**src/rtl/rl_fifo_pkg.sv**
```systemverilog
// rtl/rl_fifo_pkg.sv - shared widths, read-credit limit and prefetch operation encoding
package rl_fifo_pkg;

  // Outstanding reads plus held words may never exceed the prefetch depth.
  localparam int unsigned CREDIT_LIMIT = 2;

  typedef enum logic [1:0] {
    PF_IDLE = 2'b00,
    PF_PUSH = 2'b01,
    PF_POP  = 2'b10,
    PF_BOTH = 2'b11
  } pf_op_e;

  function automatic int unsigned ptr_width(input int unsigned abits);
    return abits + 1;
  endfunction

  function automatic int unsigned level_width(input int unsigned abits);
    return abits + 2;
  endfunction

endpackage

```
**src/rtl/rl_fifo_prefetch.sv**
```systemverilog
// rtl/rl_fifo_prefetch.sv - 2-entry in-order register buffer feeding the pop stream
import rl_fifo_pkg::*;

module rl_fifo_prefetch #(
  parameter int unsigned DBITS = 32
) (
  input  logic             i_clk,
  input  logic             i_rst_n,
  input  logic             i_flush,
  input  logic             i_push,
  input  logic [DBITS-1:0] i_data,
  input  logic             i_pop,
  output logic [DBITS-1:0] o_data,
  output logic             o_valid,
  output logic [1:0]       o_count
);

  logic [DBITS-1:0] r_head;
  logic [DBITS-1:0] r_tail;
  logic [1:0]       r_count;
  pf_op_e           w_op;

  assign w_op    = pf_op_e'({i_pop, i_push});
  assign o_data  = r_head;
  assign o_valid = (r_count != 2'd0);
  assign o_count = r_count;

  // The head register always holds the oldest word so the output never depends on inputs.
  always_ff @(posedge i_clk or negedge i_rst_n) begin
    if (!i_rst_n) begin
      r_head  <= '0;
      r_tail  <= '0;
      r_count <= 2'd0;
    end else if (i_flush) begin
      r_count <= 2'd0;
    end else begin
      case (w_op)
        PF_PUSH: begin
          if (r_count == 2'd0) r_head <= i_data;
          else                 r_tail <= i_data;
          r_count <= r_count + 2'd1;
        end
        PF_POP: begin
          r_head  <= r_tail;
          r_count <= r_count - 2'd1;
        end
        PF_BOTH: begin
          if (r_count == 2'd1) begin
            r_head <= i_data;
          end else begin
            r_head <= r_tail;
            r_tail <= i_data;
          end
        end
        default: ;
      endcase
    end
  end

endmodule

```
**src/rtl/rl_fifo_ram_ctrl.sv**
```systemverilog
// rtl/rl_fifo_ram_ctrl.sv - FIFO controller around an external 1R1W RAM with FWFT prefetch output
import rl_fifo_pkg::*;

module rl_fifo_ram_ctrl #(
  parameter int unsigned ABITS      = 10,
  parameter int unsigned DBITS      = 32,
  parameter int unsigned AFULL_THR  = (1 << ABITS) - 4,
  parameter int unsigned AEMPTY_THR = 4
) (
  input  logic                   rst_ni,
  input  logic                   clk_i,
  input  logic                   flush_i,
  input  logic [DBITS-1:0]       s_data_i,
  input  logic                   s_valid_i,
  output logic                   s_ready_o,
  output logic [DBITS-1:0]       m_data_o,
  output logic                   m_valid_o,
  input  logic                   m_ready_i,
  output logic [ABITS+1:0]       level_o,
  output logic                   afull_o,
  output logic                   aempty_o,
  output logic [ABITS-1:0]       ram_waddr_o,
  output logic [DBITS-1:0]       ram_din_o,
  output logic                   ram_we_o,
  output logic [(DBITS+7)/8-1:0] ram_be_o,
  output logic [ABITS-1:0]       ram_raddr_o,
  input  logic [DBITS-1:0]       ram_dout_i
);

  localparam int unsigned PW    = ptr_width(ABITS);
  localparam int unsigned LW    = level_width(ABITS);
  localparam int unsigned DEPTH = 1 << ABITS;

  logic [PW-1:0] r_wptr;
  logic [PW-1:0] r_rptr;
  logic          r_inflight;
  logic          r_afull;
  logic          r_aempty;

  logic [PW-1:0] w_ram_cnt;
  logic          w_ram_full;
  logic          w_ram_empty;
  logic          w_push;
  logic          w_pop;
  logic          w_rd_issue;
  logic [1:0]    w_pf_count;
  logic [2:0]    w_credits;
  logic [LW-1:0] w_level;
  logic [LW-1:0] w_level_nxt;

  assign w_ram_cnt   = r_wptr - r_rptr;
  assign w_ram_full  = (w_ram_cnt == PW'(DEPTH));
  assign w_ram_empty = (w_ram_cnt == '0);

  assign s_ready_o = !w_ram_full && !flush_i;
  assign w_push    = s_valid_i && s_ready_o;
  assign w_pop     = m_valid_o && m_ready_i && !flush_i;

  // Reads only target entries whose write edge has already passed, so no same-address collision.
  assign w_credits  = 3'(w_pf_count) + 3'(r_inflight) - 3'(w_pop);
  assign w_rd_issue = !w_ram_empty && !flush_i && (w_credits < 3'(CREDIT_LIMIT));

  assign w_level     = LW'(w_ram_cnt) + LW'(w_pf_count) + LW'(r_inflight);
  assign w_level_nxt = flush_i ? '0 : (w_level + LW'(w_push) - LW'(w_pop));

  // Write enable is also gated by reset so nothing reaches the RAM while rst_ni is low.
  assign ram_we_o    = w_push && rst_ni;
  assign ram_waddr_o = r_wptr[ABITS-1:0];
  assign ram_din_o   = s_data_i;
  assign ram_be_o    = '1;
  assign ram_raddr_o = r_rptr[ABITS-1:0];

  assign level_o  = w_level;
  assign afull_o  = r_afull;
  assign aempty_o = r_aempty;

  always_ff @(posedge clk_i or negedge rst_ni) begin
    if (!rst_ni) begin
      r_wptr     <= '0;
      r_rptr     <= '0;
      r_inflight <= 1'b0;
      r_afull    <= 1'b0;
      r_aempty   <= 1'b1;
    end else begin
      if (flush_i) begin
        r_wptr     <= '0;
        r_rptr     <= '0;
        r_inflight <= 1'b0;
      end else begin
        if (w_push)     r_wptr <= r_wptr + PW'(1);
        if (w_rd_issue) r_rptr <= r_rptr + PW'(1);
        r_inflight <= w_rd_issue;
      end
      r_afull  <= (w_level_nxt >= LW'(AFULL_THR));
      r_aempty <= (w_level_nxt <= LW'(AEMPTY_THR));
    end
  end

  rl_fifo_prefetch #(
    .DBITS (DBITS)
  ) u_prefetch (
    .i_clk   (clk_i),
    .i_rst_n (rst_ni),
    .i_flush (flush_i),
    .i_push  (r_inflight),
    .i_data  (ram_dout_i),
    .i_pop   (w_pop),
    .o_data  (m_data_o),
    .o_valid (m_valid_o),
    .o_count (w_pf_count)
  );

endmodule

```
**config.mk**
```make
export PLATFORM = asap7
export DESIGN_NAME = rl_fifo_ram_ctrl
export DESIGN_NICKNAME = d
export VERILOG_FILES = /design/src/rtl/rl_fifo_pkg.sv /design/src/rtl/rl_fifo_prefetch.sv /design/src/rtl/rl_fifo_ram_ctrl.sv
export SDC_FILE = /design/constraint.sdc
export NUM_CORES = 1
export LEC_CHECK = 0
export BUFFER_PORTS_ARGS = -buffer_cell BUFx2_ASAP7_75t_R
export CAP_MARGIN = 25
export CORE_UTILIZATION = 37
export CORNER = TC
export CTS_CLUSTER_SIZE = 16
export DETAILED_ROUTE_END_ITERATION = 10
export GPL_TIMING_DRIVEN = 0
export HOLD_SLACK_MARGIN = 12.0
export PLACE_DENSITY = 0.73
export SLEW_MARGIN = 20
export SYNTH_ARGS = -nofsm -noshare
export SYNTH_HDL_FRONTEND = slang
export SYNTH_SLANG_ARGS = --single-unit
```
**constraint.sdc**
```tcl
# times in ps, capacitances in fF
create_clock -name clk_i -period 500 [get_ports clk_i]
set_clock_uncertainty 20 [all_clocks]
set_input_delay 50 -clock clk_i [delete_from_list [all_inputs] [get_ports clk_i]]
set_output_delay 50 -clock clk_i [all_outputs]
set_load 5 [all_outputs]
```
**asap7_excerpts/config.mk**
```make
# From asap7/config.mk (excerpt)
# The design's config.mk overrides what is set with ?=.
export DONT_USE_CELLS          = *x1p*_ASAP7* *xp*_ASAP7*
export DONT_USE_CELLS          += SDF* ICG*
export IO_PLACER_H             ?= M4
export IO_PLACER_V             ?= M5
export PLACE_DENSITY ?= 0.60
export MIN_ROUTING_LAYER       ?= M2
export MIN_CLK_ROUTING_LAYER   ?= M4
export MAX_ROUTING_LAYER       ?= M7
```
**asap7_excerpts/tech.lef**
```lef
# From asap7/lef/asap7_tech_1x_201209.lef (excerpt)
LAYER M1
  TYPE ROUTING ;
  DIRECTION VERTICAL ;
  PITCH 0.036 ;
  WIDTH 0.018 ;
END M1
LAYER M2
  TYPE ROUTING ;
  DIRECTION HORIZONTAL ;
  WIDTH 0.018 ;
  PITCH 0.045 0.036 ;
END M2
LAYER M3
  TYPE ROUTING ;
  DIRECTION VERTICAL ;
  PITCH 0.036 ;
  WIDTH 0.018 ;
END M3
LAYER M4
  TYPE ROUTING ;
  DIRECTION HORIZONTAL ;
  PITCH 0.048 ;
  WIDTH 0.024 ;
END M4
LAYER M5
  TYPE ROUTING ;
  DIRECTION VERTICAL ;
  PITCH 0.048 ;
  WIDTH 0.024 ;
END M5
LAYER M6
  TYPE ROUTING ;
  DIRECTION HORIZONTAL ;
  PITCH 0.064 ;
  WIDTH 0.032 ;
END M6
LAYER M7
  TYPE ROUTING ;
  DIRECTION VERTICAL ;
  PITCH 0.064 ;
  WIDTH 0.032 ;
  TYPE ROUTING ;
  DIRECTION VERTICAL ;
END M7
# From asap7/lef/asap7sc7p5t_28_R_1x_220121a.lef (excerpt)
SITE asap7sc7p5t
  CLASS CORE ;
  SIZE 0.054 BY 0.270 ;
END asap7sc7p5t
```
**asap7_excerpts/setRC.tcl**
```tcl
# From asap7/setRC.tcl (excerpt)
# Resistance in kohm and capacitance in fF, per um of wire. Final timing uses extracted values instead.
set_layer_rc -layer M2 -resistance 4.62311E-02 -capacitance 1.84542E-01
set_layer_rc -layer M3 -resistance 3.63251E-02 -capacitance 1.53955E-01
set_layer_rc -layer M4 -resistance 2.03083E-02 -capacitance 1.89434E-01
set_layer_rc -layer M5 -resistance 1.93005E-02 -capacitance 1.71593E-01
set_layer_rc -layer M6 -resistance 1.18619E-02 -capacitance 1.76146E-01
set_layer_rc -layer M7 -resistance 1.25311E-02 -capacitance 1.47030E-01
set_wire_rc -signal -resistance 3.23151E-02 -capacitance 1.73323E-01
set_wire_rc -clock -resistance 5.13971E-02 -capacitance 1.44549E-01
```
**asap7_excerpts/cells.lib**
```liberty
/* An excerpt, not the whole library; the values are those that the flow read. Cells: for some kinds
   of gate, the type with the most total area after synthesis of the first run. It also covers part
   of the worst setup path after layout of the first run. Delay tables are given for some arcs of
   that path. Of an arc's conditions, only those that set its delay on the path are kept. Units and
   nominal conditions, the same in each file, are given once. Other cells, attributes and tables are
   omitted. */
/* asap7/lib/NLDM/asap7sc7p5t_AO_RVT_TT_nldm_211120.lib.gz */
library (asap7sc7p5t_AO_RVT_TT_nldm_211120) {
  delay_model : table_lookup;
  capacitive_load_unit (1,ff);
  leakage_power_unit : "1pW";
  time_unit : "1ps";
  voltage_unit : "1V";
  nom_temperature : 25;
  nom_voltage : 0.7;
  operating_conditions (PVT_0P7V_25C) {
    process : 1;
    temperature : 25;
    voltage : 0.7;
  }
  lu_table_template (delay_template_7x7_x1) {
    variable_1 : input_net_transition;
    variable_2 : total_output_net_capacitance;
  }
  cell (AO22x2_ASAP7_75t_R) {
    area : 0.1458;
    pin (Y) {
      direction : output;
      function : "(A1 * A2) + (B1 * B2)";
      timing () {
        related_pin : "A2";
        timing_sense : positive_unate;
        timing_type : combinational;
        when : "(A1 * !B1 * B2)";
        cell_fall (delay_template_7x7_x1) {
          index_1 ("5, 10, 20, 40, 80, 160, 320");
          index_2 ("1.44, 2.88, 5.76, 11.52, 23.04, 46.08, 92.16");
          values ( \
            "25.943, 29.4451, 35.2317, 45.3523, 64.4331, 101.992, 176.892", \
            "27.2748, 30.7822, 36.5684, 46.6919, 65.7679, 103.333, 178.233", \
            "29.8094, 33.3135, 39.0986, 49.2221, 68.3119, 105.872, 180.775", \
            "34.6502, 38.1389, 43.9374, 54.0819, 73.163, 110.719, 185.619", \
            "42.0135, 45.7308, 51.7331, 62.0947, 81.2507, 118.833, 193.718", \
            "52.4696, 56.4882, 62.8278, 73.4238, 92.7652, 130.578, 205.333", \
            "67.4902, 72.0252, 78.8625, 89.8526, 109.439, 147.077, 222.075" \
          );
        }
      }
    }
    pin (A1) {
      direction : input;
      capacitance : 0.510194;
      rise_capacitance : 0.510194;
      fall_capacitance : 0.509148;
    }
    pin (A2) {
      direction : input;
      capacitance : 0.558678;
      rise_capacitance : 0.552116;
      fall_capacitance : 0.558678;
    }
    pin (B1) {
      direction : input;
      capacitance : 0.546109;
      rise_capacitance : 0.546109;
      fall_capacitance : 0.537744;
    }
    pin (B2) {
      direction : input;
      capacitance : 0.584891;
      rise_capacitance : 0.584861;
      fall_capacitance : 0.584891;
    }
  }
}
/* asap7/lib/NLDM/asap7sc7p5t_INVBUF_RVT_TT_nldm_220122.lib.gz */
library (asap7sc7p5t_INVBUF_RVT_TT_nldm_211120) {
  cell (BUFx2_ASAP7_75t_R) {
    area : 0.0729;
    leakage_power () {
      value : 136.426;
    }
    pin (Y) {
      direction : output;
      function : "A";
    }
    pin (A) {
      direction : input;
      capacitance : 0.534279;
      rise_capacitance : 0.534279;
      fall_capacitance : 0.53423;
    }
  }
}
/* asap7/lib/NLDM/asap7sc7p5t_OA_RVT_TT_nldm_211120.lib.gz */
library (asap7sc7p5t_OA_RVT_TT_nldm_211120) {
  lu_table_template (delay_template_7x7_x1) {
    variable_1 : input_net_transition;
    variable_2 : total_output_net_capacitance;
  }
  cell (OA211x2_ASAP7_75t_R) {
    area : 0.11664;
    pin (Y) {
      direction : output;
      function : "(A1 * B * C) + (A2 * B * C)";
      timing () {
        related_pin : "B";
        timing_sense : positive_unate;
        timing_type : combinational;
        when : "(A1 * A2 * C)";
        cell_fall (delay_template_7x7_x1) {
          index_1 ("5, 10, 20, 40, 80, 160, 320");
          index_2 ("1.44, 2.88, 5.76, 11.52, 23.04, 46.08, 92.16");
          values ( \
            "35.09, 39.0991, 45.5272, 56.2338, 75.6081, 113.393, 188.486", \
            "36.8354, 40.8781, 47.2683, 57.9714, 77.4708, 115.231, 190.341", \
            "40.1358, 44.159, 50.5925, 61.3056, 80.8182, 118.601, 193.693", \
            "47.7278, 51.6978, 58.1822, 68.9126, 88.4301, 126.244, 201.343", \
            "61.6576, 65.7377, 72.195, 82.9658, 102.491, 140.269, 215.308", \
            "82.877, 87.5061, 94.5731, 105.796, 125.486, 163.275, 238.28", \
            "113.474, 118.779, 126.622, 138.773, 158.961, 196.839, 271.905" \
          );
        }
      }
    }
    pin (A1) {
      direction : input;
      capacitance : 0.488092;
      rise_capacitance : 0.483123;
      fall_capacitance : 0.488092;
    }
    pin (A2) {
      direction : input;
      capacitance : 0.516908;
      rise_capacitance : 0.516651;
      fall_capacitance : 0.516908;
    }
    pin (B) {
      direction : input;
      capacitance : 0.393812;
      rise_capacitance : 0.393812;
      fall_capacitance : 0.387549;
    }
    pin (C) {
      direction : input;
      capacitance : 0.404454;
      rise_capacitance : 0.404454;
      fall_capacitance : 0.395856;
    }
  }
}
/* asap7/lib/NLDM/asap7sc7p5t_SEQ_RVT_TT_nldm_220123.lib */
library (asap7sc7p5t_SEQ_RVT_TT_nldm_220123) {
  cell (DFFASRHQNx1_ASAP7_75t_R) {
    area : 0.37908;
    leakage_power () {
      value : 288.555;
    }
    pin (QN) {
      direction : output;
      function : "IQN";
    }
    pin (CLK) {
      direction : input;
      capacitance : 0.462899;
      rise_capacitance : 0.462899;
      fall_capacitance : 0.461096;
    }
    pin (D) {
      direction : input;
      capacitance : 0.561679;
      rise_capacitance : 0.561679;
      fall_capacitance : 0.558755;
    }
    pin (RESETN) {
      direction : input;
      capacitance : 0.73979;
      rise_capacitance : 0.73979;
      fall_capacitance : 0.737324;
    }
    pin (SETN) {
      direction : input;
      capacitance : 1.07945;
      rise_capacitance : 1.07724;
      fall_capacitance : 1.07945;
    }
    ff (IQN,IQNN) {
      clear : "!SETN";
      clocked_on : "CLK";
      next_state : "!D";
      preset : "!RESETN";
    }
  }
}
/* asap7/lib/NLDM/asap7sc7p5t_SIMPLE_RVT_TT_nldm_211120.lib.gz */
library (asap7sc7p5t_SIMPLE_RVT_TT_nldm_211120) {
  cell (NAND2x1_ASAP7_75t_R) {
    area : 0.08748;
    leakage_power () {
      value : 91.2355;
    }
    pin (Y) {
      direction : output;
      function : "(!A) + (!B)";
    }
    pin (A) {
      direction : input;
      capacitance : 0.990183;
      rise_capacitance : 0.990183;
      fall_capacitance : 0.953971;
    }
    pin (B) {
      direction : input;
      capacitance : 0.990331;
      rise_capacitance : 0.988843;
      fall_capacitance : 0.990331;
    }
  }
  cell (XNOR2x2_ASAP7_75t_R) {
    area : 0.16038;
    leakage_power () {
      value : 236.537;
    }
    pin (Y) {
      direction : output;
      function : "(A * B) + (!A * !B)";
    }
    pin (A) {
      direction : input;
      capacitance : 0.972655;
      rise_capacitance : 0.968393;
      fall_capacitance : 0.972655;
    }
    pin (B) {
      direction : input;
      capacitance : 0.940348;
      rise_capacitance : 0.940348;
      fall_capacitance : 0.83577;
    }
  }
}
```
# --- Use of the excerpt's cells after synthesis of the first run ---
synth_cell_usage:
  columns: ["cell", "count", "area_um2"]
  rows:
  - ["DFFASRHQNx1", 91, 34.496]
  - ["XNOR2x2", 45, 7.217]
  - ["BUFx2", 92, 6.707]
  - ["NAND2x1", 60, 5.249]
  - ["OA211x2", 41, 4.782]
  - ["other types (38)", 420, 40.562]
  - ["total", 749, 99.013]

# --- Worst setup path after layout of the first run, arc by arc ---
# Loads are pin plus wire capacitance. Wire resistance can move a delay away from a plain table lookup.
layout_launch:
  path_type: "reg-to-reg"
  launch_clk_at_ps: 67.0
layout_arcs:
  columns: ["cell", "arc", "edge_in_out", "wire_delay_in_ps", "input_slew_ps", "load_cap_fF", "cell_delay_ps", "out_arrival_ps"]
  rows:
  - ["DFFASRHQNx1", "CLK -> QN", "rise -> fall", 0.0, 31.3, 2.32, 71.9, 138.8]
  - ["INVx2", "A -> Y", "fall -> rise", 0.3, 34.8, 1.78, 15.0, 154.1]
  - ["AND2x4", "A -> Y", "rise -> rise", 0.1, 17.0, 2.04, 20.8, 174.9]
  - ["FAx1", "A -> CON", "rise -> fall", 0.2, 9.8, 2.02, 23.6, 198.8]
  - ["MAJx2", "C -> Y", "fall -> fall", 0.2, 37.8, 1.49, 36.3, 235.3]
  - ["OA211x2", "A2 -> Y", "fall -> fall", 0.2, 12.8, 4.07, 40.0, 275.4]
  - ["OR3x1", "C -> Y", "fall -> fall", 0.7, 25.5, 1.43, 35.7, 311.7]
  - ["AO22x2", "A2 -> Y", "fall -> fall", 0.1, 17.2, 1.33, 28.8, 340.6]
  - ["OR5x1", "A -> Y", "fall -> fall", 0.1, 11.3, 4.48, 55.7, 396.5]
  - ["BUFx6f", "A -> Y", "fall -> fall", 1.1, 45.0, 2.46, 27.9, 425.5]
  - ["OA21x2", "A1 -> Y", "fall -> fall", 0.2, 8.9, 2.62, 27.5, 453.2]
  - ["OA211x2", "B -> Y", "fall -> fall", 0.3, 15.6, 0.61, 36.4, 490.0]
  - ["OR2x2", "B -> Y", "fall -> fall", 0.1, 12.6, 1.97, 26.1, 516.2]
  - ["XOR2x2", "B -> Y", "fall -> rise", 0.2, 13.2, 0.72, 33.5, 549.8]
  - ["AND4x1", "B -> Y", "rise -> rise", 0.1, 9.5, 1.06, 30.9, 580.8]
  - ["AO31x2", "A3 -> Y", "rise -> rise", 0.0, 18.0, 0.62, 21.6, 602.4]
layout_path_end:
  arrival_time_ps: 602.4
  required_time_ps: 533.0
  path_slack_ps: -69.5

==> impl_metrics.tcl, run 1 <==
set metrics [dict create \
    outcome "finished, violations left" \
    violations "setup timing" \
    synthCells 749 \
    worstMarginPinSlew_ps 142 \
    io_pins 174 \
    dp_hpwl_mm 1.70 \
    r2r_start "r_rptr[0]$_DFFE_PN0P_" \
    core_sq_um 264 \
    synthDistinctLibCells 43 \
    grt.overflow.total 0 \
    cp_data_arrival_time_ps 602 \
    initial_core_util_pct 37.5 \
    grt_pass1_wl_mm 3.74 \
    cts_inserted_buffers 9 \
    p_leak_nw 108 \
    start_kind "flip-flop" \
    fin_nets 1199 \
    dp_slack_ps -109 \
    cap_viol_max_count 0 \
    globalplace.congestion 0.535 \
    wl_m2_um 881 \
    r2r-end "afull_o$_DFF_PN0_" \
    clkTransAtPathRegs_ps 32 \
    drt_wl_total_mm 2.37 \
    num_vias 8385 \
    worstHoldPathType "in -> reg" \
    fillers 1326 \
    yosysTopAreaCell "DFFASRHQNx1" \
    cts_tree "built" \
    synthArstFlopShare_pct 100 \
    port_buffers 137 \
    wl_m3_mm 1.13 \
    routed_via_density 6.70 \
    netlist.area_leader.share_pct 34.8 \
    min_from "ram_dout_i[12]" \
    crit_path_max_fanout 4 \
    ys_seq_area_share_pct 34.8 \
    worstPathRequired_ps 533 \
    whs_endpoint "u_prefetch.r_tail[12]$_DFFE_PN0P_" \
    grt_pass1_vias 7616 \
    num_rows 60 \
    layout_setup_ws_ps -69.5 \
    end_kind "flip-flop" \
    drv_slew 0 \
    finalCriticalPeriod_ps 569 \
    area_growth_pct 33.8 \
    dieWidth_um 18.4 \
    synth.top_cells.by_area "DFFASRHQNx1 35%, XNOR2x2 7.3%, BUFx2 6.8%" \
    stdcell_count 1252 \
    drt_iter0_drc 136 \
    netlist_area_sq_um 99.0 \
    fin_crit_sh_pct 114 \
    rsz0062_at_grt "yes" \
    insertion_delay_ps 69 \
    cts_buffer_depth 2 \
    final_cell_mix "296 x BUFx2, 95 x TIEHIx1, 91 x DFFASRHQNx1" \
    clock_sinks 91 \
    m4_length_um 261 \
    fmax_mhz 1760 \
    die_h_um 18.4 \
    hold_depth 4 \
    insertedDiodeCount 0 \
    stdcell_area_sq_um 132 \
    critPathKind "reg -> reg" \
    final_common_cell "BUFx2" \
    total_power_mw 1.32 \
    ys_ff_latch 91 \
    synth_warnings 1 \
    drc_errors 0 \
    ir_drop_mv 5.64 \
    synthFlopType "DFFASRHQNx1" \
    drive_gt1_share_pct 49.8 \
    die_area_sq_um 337 \
    power_density_mw_per_mm2 10000 \
    firstDrtPassIters 6 \
    setup_viol 22 \
    root_buffer "BUFx4" \
    h-tree-depth 3 \
    wire_per_inst_um 1.89 \
    finalHoldViolations 0 \
    dpl_cell_area_sq_um 117 \
    grt_max_degree 38 \
    finalSetupTns_ps -801 \
    relSlewSlack_pct 55.5 \
    antenna_left 0 \
    grt_usage_pct 8.29 \
    place_inst 1102 \
    reg2reg_depth 15 \
    synth.avg_cell_area_sq_um 0.132 \
    timing.reg2reg.setup_slack_ps -69 \
]
worst max-delay path, cell delays in order, from the launching register on:
cell and delay [ps]:
DFFASRHQNx1 72, INVx2 15, AND2x4 21, FAx1 24, MAJx2 36, OA211x2 40
OR3x1 36, AO22x2 29, OR5x1 56, BUFx6f 28, OA21x2 28, OA211x2 36
OR2x2 26, XOR2x2 33, AND4x1 31, AO31x2 22
sequential cells by signal (all words and copies together) (netlist names):
register and flops:
r_rptr 11, r_inflight 1, r_wptr 11, u_prefetch.o_count 2
afull_o 1, aempty_o 1, u_prefetch.o_data 32, u_prefetch.r_tail 32
where the power goes:
group / internal (mW) / switching (mW)
logic: 0.393 / 0.425
registers: 0.311 / 0.0621
clock network: 0.0433 / 0.0903
cell families after synthesis:
family,share of synthesized area [%]
AND/OR/NAND/NOR,23.0
AO/OA/AOI/OAI,22.8
buffers and inverters,9.94
flip-flops,34.8
XOR/XNOR,8.45
adder cells (fa/ha/maj),0.884
other,0.0442
worst max path at each step:
stage	endpoint	start	depth (start not counted)
6_report	afull_o$_DFF_PN0_	r_rptr[0]$_DFFE_PN0P_	15
4_1_cts	afull_o$_DFF_PN0_	r_rptr[0]$_DFFE_PN0P_	15
3_3_place_gp	afull_o$_DFF_PN0_	r_rptr[0]$_DFFE_PN0P_	14
2_1_floorplan	afull_o$_DFF_PN0_	r_rptr[0]$_DFFE_PN0P_	14
3_5_place_dp	afull_o$_DFF_PN0_	r_rptr[0]$_DFFE_PN0P_	14
5_1_grt	s_ready_o	r_rptr[0]$_DFFE_PN0P_	12
cells in the mapped netlist (all sizes together), types with 2 or more instances:
master     number
OAI21          10
NOR2           48
AO32            9
AND5            2
OA211          41
XOR2            5
AOI21          39
AO221           2
NAND2          60
NAND3           2
AOI22           4
AO211           2
XNOR2          47
OR4             8
MAJ             2
FA              3
OR5             7
NOR3            5
OA22            2
AND3           31
OR3            23
BUF            94
AO31            2
OA21           12
OA31            3
AO21           48
AND2           39
AO22            7
AOI211          8
DFFASRHQN      91
OR2            10
AND4           13
INV            66
repair_timing:
item                       CTS  global route
hold buffers                77             7
gates resized for setup     48             9
setup endpoints to repair   33            28
hold endpoints to repair    94             7
pin swaps                   31            25
setup buffers               41            10
gates cloned                 0             0
routing by layer:
| layer | GRT usage [%] | vias to the layer above | share of wire, % |
|---|---|---|---|
| M1 | - | 3165 | - |
| M2 | 20.0 | 4530 | 37 |
| M3 | 16.1 | 580 | 48 |
| M4 | 2.11 | 110 | 11 |
| M5 | 2.43 | 0 | 4.0 |
| M6 | 0 | 0 | 0 |
| M7 | 0 | - | 0 |
through the flow:
| step | hold slack (ps) | utilization (%) |
|---|---|---|
| floorplan | 3.33 | - |
| global placement | 37.6 | 44.2 |
| detailed placement | 38.2 | 44.4 |
| CTS | 12.1 | 49.5 |
| global route | 12.4 | 50.1 |
| finish | 14.7 | 50.1 |
cell type report:
cell class | instances | area, sq um | share of cell area (%)
clock inverters | 7 | 1.60 | 1.21
inverters | 66 | 3.00 | 2.27
plain buffers | 94 | 7.10 | 5.36
clock buffers | 9 | 0.919 | 0.693
repair buffers | 273 | 22.4 | 16.9
tie cells | 95 | 4.16 | 3.14
flip-flops and latches | 91 | 34.5 | 26.0
well taps | 120 | 3.50 | 2.64
multi-input cells | 497 | 55.3 | 41.8
No activity file was read; power rests on OpenSTA's default activity.
==> inputs of run 2 (changes only) <==
- TNS_END_PERCENT: not set -> 10
==> run 2 against run 1 <==
Against the previous run:
- the run still ends with setup timing unresolved
- core utilization fell by 0.15 points
- sequential power barely moved
- largest power group unchanged
- clock-buffer cell count did not move
- critical path depth fell by 3
==> impl_metrics.tcl, run 2 (same netlist as run 1, synthesis figures left out) <==
set metrics [dict create \
    outcome "finished, violations left" \
    violations "setup timing" \
    dp_hpwl_mm 1.71 \
    grt.overflow.total 0 \
    dieWidth_um 18.4 \
    fin_nets 1196 \
    final_cell_mix "304 x BUFx2, 95 x TIEHIx1, 91 x DFFASRHQNx1" \
    clock_sinks 91 \
    ir_drop_mv 5.22 \
    port_buffers 137 \
    insertedDiodeCount 0 \
    path_cells "INVx2 > AND2x4 > FAx1 > MAJx2 > OA211x2 > OA21x2 > AO221x1 > BUFx6f > OR3x1 > OR4x1 > AND2x2 > BUFx6f" \
    critPathKind "reg -> out" \
    start_kind "flip-flop" \
    worstHoldPathType "in -> reg" \
    insertion_delay_ps 70 \
    path_buf_inv 3 \
    fillers 1373 \
    cpMostUsedCell "BUFx6f" \
    slowest_stage "DFFASRHQNx1" \
    die_h_um 18.4 \
    end_kind "output pin" \
    setup_viol 21 \
    drt_iter0_drc 194 \
    slowest_delay_ps 74 \
    final_common_cell "BUFx2" \
    initial_core_util_pct 37.5 \
    cap_viol_max_count 0 \
    core_sq_um 264 \
    num_rows 60 \
    routed_via_density 6.62 \
    fin_crit_sh_pct 113 \
    drt_wl_total_mm 2.32 \
    grt_pass1_vias 7301 \
    finalHoldViolations 0 \
    sw_frac_of_total_pct 43.4 \
    post-route-util_pct 50.0 \
    layout_setup_ws_ps -65.7 \
    drive_gt1_share_pct 49.9 \
    m4_length_um 237 \
    cts_buffer_depth 2 \
    finalCriticalPeriod_ps 566 \
    die_area_sq_um 337 \
    cts_tree "built" \
    area_growth_pct 33.4 \
    crit_path_max_fanout 4 \
    grt_usage_pct 8.06 \
    worstPathRequired_ps 430 \
    dr.max_layer_used "M5" \
    wl_m2_um 887 \
    cp_data_arrival_time_ps 496 \
    io_pins 174 \
    grt_pass1_wl_mm 3.62 \
    p_leak_nw 106 \
    worstMarginPinSlew_ps 87.4 \
    dp_slack_ps -124 \
    seq_power_share_pct 28.0 \
    p_switching_uw 577 \
    wl_m3_mm 1.11 \
    num_vias 8267 \
    grt_max_degree 34 \
    power_density_mw_per_mm2 10100 \
    h-tree-depth 3 \
    globalplace.congestion 0.541 \
    fmax_mhz 1770 \
    drc_errors 0 \
    clock_power_share_pct 10.5 \
    p_int_uw 752 \
    wire_per_inst_um 1.85 \
    relSlewSlack_pct 72.7 \
    total_power_mw 1.33 \
    rsz0062_at_grt "yes" \
    cts_inserted_buffers 9 \
    root_buffer "BUFx4" \
    crit_family "simple AND/OR/NAND/NOR gates" \
    drv_slew 0 \
    antenna_left 0 \
    clkTransAtPathRegs_ps 37 \
    firstDrtPassIters 4 \
    p_comb_share_pct 61.5 \
]
## run 2: changes by cell type in the layout (fill, tap and decap cells not counted), sizes merged
cell and delta:
BUF -3
## run 2: per-layer routing
metal | global-route usage, % | up-vias
M1 | - | 3160
M2 | 19.9 | 4440
M3 | 15.2 | 559
M4 | 2.52 | 108
M5 | 2.05 | 0
M6 | 0 | 0
M7 | 0 | -
## run 2: layout make-up
type	count	area (sq um)	area share (%)
timing repair buffer	270	21.9	16.6
inverter	66	3.00	2.27
multi-input combinational	497	55.3	41.9
clock inverter	7	1.72	1.30
tie	95	4.16	3.15
tap	120	3.50	2.65
sequential	91	34.5	26.1
buffer	94	7.09	5.36
clock buffer	9	0.919	0.695
## run 2: power groups by stage
stage / clock, mW / combinational [mW] / sequential (mW)
final: 0.139 / 0.818 / 0.372
after global placement: 0 / 0.743 / 0.379
after floorplan: 0 / 0.623 / 0.372
after CTS: 0.141 / 0.788 / 0.372
after detailed placement: 0 / 0.751 / 0.381
after global routing: 0.148 / 0.851 / 0.377
## run 2: repair_timing
action / CTS / global route
setup buffers: 22 / 17
pin swaps: 30 / 16
endpoints found under the setup margin: 34 / 31
resized for setup: 40 / 15
endpoints found under the hold margin: 111 / 19
gates cloned: 0 / 0
hold buffers: 76 / 15
## run 2: final timing paths
kind | start | end | slack (ps) | cells after the start
min in group asynchronous | rst_ni | u_prefetch.r_tail[7]$_DFFE_PN0P_ | 20 | 5
hold reg to reg | u_prefetch.o_data[5]$_DFFE_PN0P_ | u_prefetch.o_data[5]$_DFFE_PN0P_ | 35 | 1
hold / removal | ram_dout_i[13] | u_prefetch.o_data[13]$_DFFE_PN0P_ | 14 | 5
setup / recovery | r_rptr[0]$_DFFE_PN0P_ | s_ready_o | -66 | 12
max in group asynchronous | rst_ni | r_rptr[10]$_DFFE_PN0P_ | 294 | 8
setup reg to reg | r_wptr[2]$_DFFE_PN0P_ | afull_o$_DFF_PN0_ | -64 | 13
## run 2: worst register-to-register path: stages (launching register included)
cell	delay, ps
DFFASRHQNx1	59
BUFx2	32
INVx3	20
OA211x2	42
OR3x1	42
AO221x1	48
AND2x2	32
OR5x2	63
AO21x2	38
OA211x2	38
OR2x2	27
XOR2x2	34
AND4x1	31
AO31x2	22
## run 2: stage by stage
step	hold WS, ps	cell area (sq um)	TNS (ps)	instances
3_5_place_dp	33.2	118	-1547	1103
4_1_cts	12.1	129	-1034	1217
5_1_grt	11.9	132	-1245	1249
2_1_floorplan	3.33	103	-407	843
6_report	14.0	132	-846	1249
3_3_place_gp	37.8	117	-1521	1100
==> inputs of run 3 (changes only) <==
- SETUP_SLACK_MARGIN: not set -> 50.0
==> run 3 against run 2 <==
Against the previous run:
- the run still ends with setup timing unresolved
- sequential power barely moved
- non-clock buffer count unchanged
- worst setup slack got worse by 15 ps
- worst hold slack worse by 1.4 ps
- combinational power about the same
- wire length down 0.95%
- cell area is 0.14% lower
- maximum frequency decreased by 2.6%
- first-iteration DRC count decreased by 3.6%
- critical path depth rose by 2
- clock-buffer cell count is the same
- sequential cell count unchanged
- critical path type is now reg -> reg
- critical endpoint is now afull_o$_DFF_PN0_
- largest cell class unchanged
- highest routed layer unchanged
==> impl_metrics.tcl, run 3 (same netlist as run 1, synthesis figures left out) <==
set metrics [dict create \
    seq_power_share_pct 27.9 \
    ir_drop_mv 5.95 \
    cpMostUsedCell "OA211x2" \
    dieWidth_um 18.4 \
    cp_data_arrival_time_ps 612 \
    cap_viol_max_count 0 \
    rsz0062_at_grt "yes" \
    reg2reg_depth 14 \
    p_leak_nw 106 \
    dp_hpwl_mm 1.70 \
    power_density_mw_per_mm2 10100 \
    initial_core_util_pct 37.5 \
    fin_nets 1196 \
    worstMarginPinSlew_ps 87.6 \
    drv_slew 0 \
    root_buffer "BUFx4" \
    final_common_cell "BUFx2" \
    slowest_stage "DFFASRHQNx1" \
    port_buffers 137 \
    p_comb_share_pct 61.6 \
    grt.overflow.total 0 \
    routed_via_density 6.60 \
    fin_crit_sh_pct 116 \
    start_kind "flip-flop" \
    grt_max_degree 33 \
    num_vias 8239 \
    fmax_mhz 1720 \
    fillers 1325 \
    clock_sinks 91 \
    drc_errors 0 \
    worstHoldPathType "in -> reg" \
    area_growth_pct 33.2 \
    slowest_delay_ps 70 \
    worstPathRequired_ps 531 \
    p_int_uw 755 \
    finalCriticalPeriod_ps 581 \
    crit_path_max_fanout 7 \
    grt_pass1_wl_mm 3.60 \
    violations "setup timing" \
    insertedDiodeCount 0 \
    outcome "finished, violations left" \
    clock_power_share_pct 10.5 \
    hold_ws_ps 12.7 \
    p_switching_uw 577 \
    finalHoldViolations 0 \
    wire_per_inst_um 1.84 \
    relSlewSlack_pct 72.6 \
    cts_buffer_depth 2 \
    globalplace.congestion 0.544 \
    h-tree-depth 3 \
    io_pins 174 \
    firstDrtPassIters 4 \
    final_cell_mix "302 x BUFx2, 95 x TIEHIx1, 91 x DFFASRHQNx1" \
    post-route-util_pct 49.9 \
    core_sq_um 264 \
    drive_gt1_share_pct 49.7 \
    antenna_left 0 \
    drt_wl_total_mm 2.29 \
    die_area_sq_um 337 \
    finalSetupTns_ps -1159 \
    cts_inserted_buffers 9 \
    layout_setup_ws_ps -80.8 \
    drt_iter0_drc 187 \
    cts_tree "built" \
    grt_pass1_vias 7417 \
    path_cells "INVx1 > AND2x2 > FAx1 > MAJx2 > OA211x2 > OR3x1 > AO22x2 > OR5x2 > AO21x2 > OA211x2 > OR2x2 > XOR2x2 > AND4x1 > AO31x2" \
    insertion_delay_ps 69 \
    die_h_um 18.4 \
    hold_depth 5 \
    num_rows 60 \
    clkTransAtPathRegs_ps 37 \
    sw_frac_of_total_pct 43.3 \
    grt_usage_pct 8.01 \
    setup_viol 25 \
    end_kind "flip-flop" \
    critPathKind "reg -> reg" \
]
[run 3: cell count changes in the layout (fill, tap and decap cells not counted), moves of 2 or more]
| cell | delta |
|---|---|
| AND2x2 | +2 |
| AND2x4 | -2 |
| BUFx2 | -2 |
| BUFx3 | +3 |
| INVx2 | -3 |
| INVx6 | +2 |
[run 3: power groups by stage]
| stage | clock, mW | combinational (mW) | sequential [mW] |
|---|---|---|---|
| detailed placement | 0 | 0.751 | 0.380 |
| CTS | 0.142 | 0.803 | 0.372 |
| global placement | 0 | 0.744 | 0.379 |
| floorplan | 0 | 0.623 | 0.372 |
| finish | 0.140 | 0.821 | 0.372 |
| global route | 0.148 | 0.857 | 0.377 |
[run 3: cell type report]
type / instances / area [sq um] / share of cell area [%]
buffer: 94 / 7.09 / 5.37
clock buffer: 9 / 0.919 / 0.696
clock inverter: 7 / 1.71 / 1.29
inverter: 66 / 3.03 / 2.30
multi-input combinational: 497 / 55.1 / 41.8
sequential: 91 / 34.5 / 26.2
tap: 120 / 3.50 / 2.65
tie: 95 / 4.16 / 3.15
timing repair buffer: 270 / 21.9 / 16.6
[run 3: path summary, 6_finish.rpt]
check	start	end	slack, ps
max	r_rptr[0]$_DFFE_PN0P_	afull_o$_DFF_PN0_	-81
min	ram_dout_i[9]	u_prefetch.o_data[9]$_DFFE_PN0P_	13
max reg2reg	r_rptr[0]$_DFFE_PN0P_	afull_o$_DFF_PN0_	-81
min reg2reg	u_prefetch.o_data[12]$_DFFE_PN0P_	u_prefetch.o_data[12]$_DFFE_PN0P_	36
max in group asynchronous	rst_ni	r_wptr[7]$_DFFE_PN0P_	352
min in group asynchronous	rst_ni	u_prefetch.o_data[27]$_DFFE_PN0P_	16
[run 3: critical path, delay by kind of cell (launching register included)]
| kind | cells | cell delay (ps) |
|---|---|---|
| AO/OA/AOI/OAI | 5 | 170 |
| XOR/XNOR | 1 | 33 |
| adder cells (fa/ha/maj) | 2 | 62 |
| buffers and inverters | 1 | 19 |
| flip-flops | 1 | 70 |
| AND/OR/NAND/NOR | 5 | 185 |
[run 3: per-layer routing]
| layer | vias to the layer above | GRT usage, % | wire length (um) |
|---|---|---|---|
| M5 | 0 | 2.56 | 102 |
| M4 | 109 | 2.17 | 221 |
| M6 | 0 | 0 | 0 |
| M3 | 518 | 15.6 | 1100 |
| M1 | 3159 | - | - |
| M7 | - | 0 | 0 |
| M2 | 4453 | 19.0 | 867 |
[run 3: repair_timing]
item | in CTS | in global routing
setup buffers | 20 | 20
hold endpoints to repair | 114 | 5
resized for setup | 40 | 14
pin swaps | 31 | 31
endpoints found under the setup margin | 37 | 37
hold buffers | 85 | 5
[run 3: per-stage QoR]
step           std cells  power [mW]  cell area, sq um  worst slack (ps)
2_1_floorplan        843       0.995               103             -72.3
3_3_place_gp        1100        1.12               117              -114
3_5_place_dp        1103        1.13               118              -114
4_1_cts             1224        1.32               129             -84.6
5_1_grt             1249        1.38               132             -92.0
6_report            1249        1.33               132             -80.8
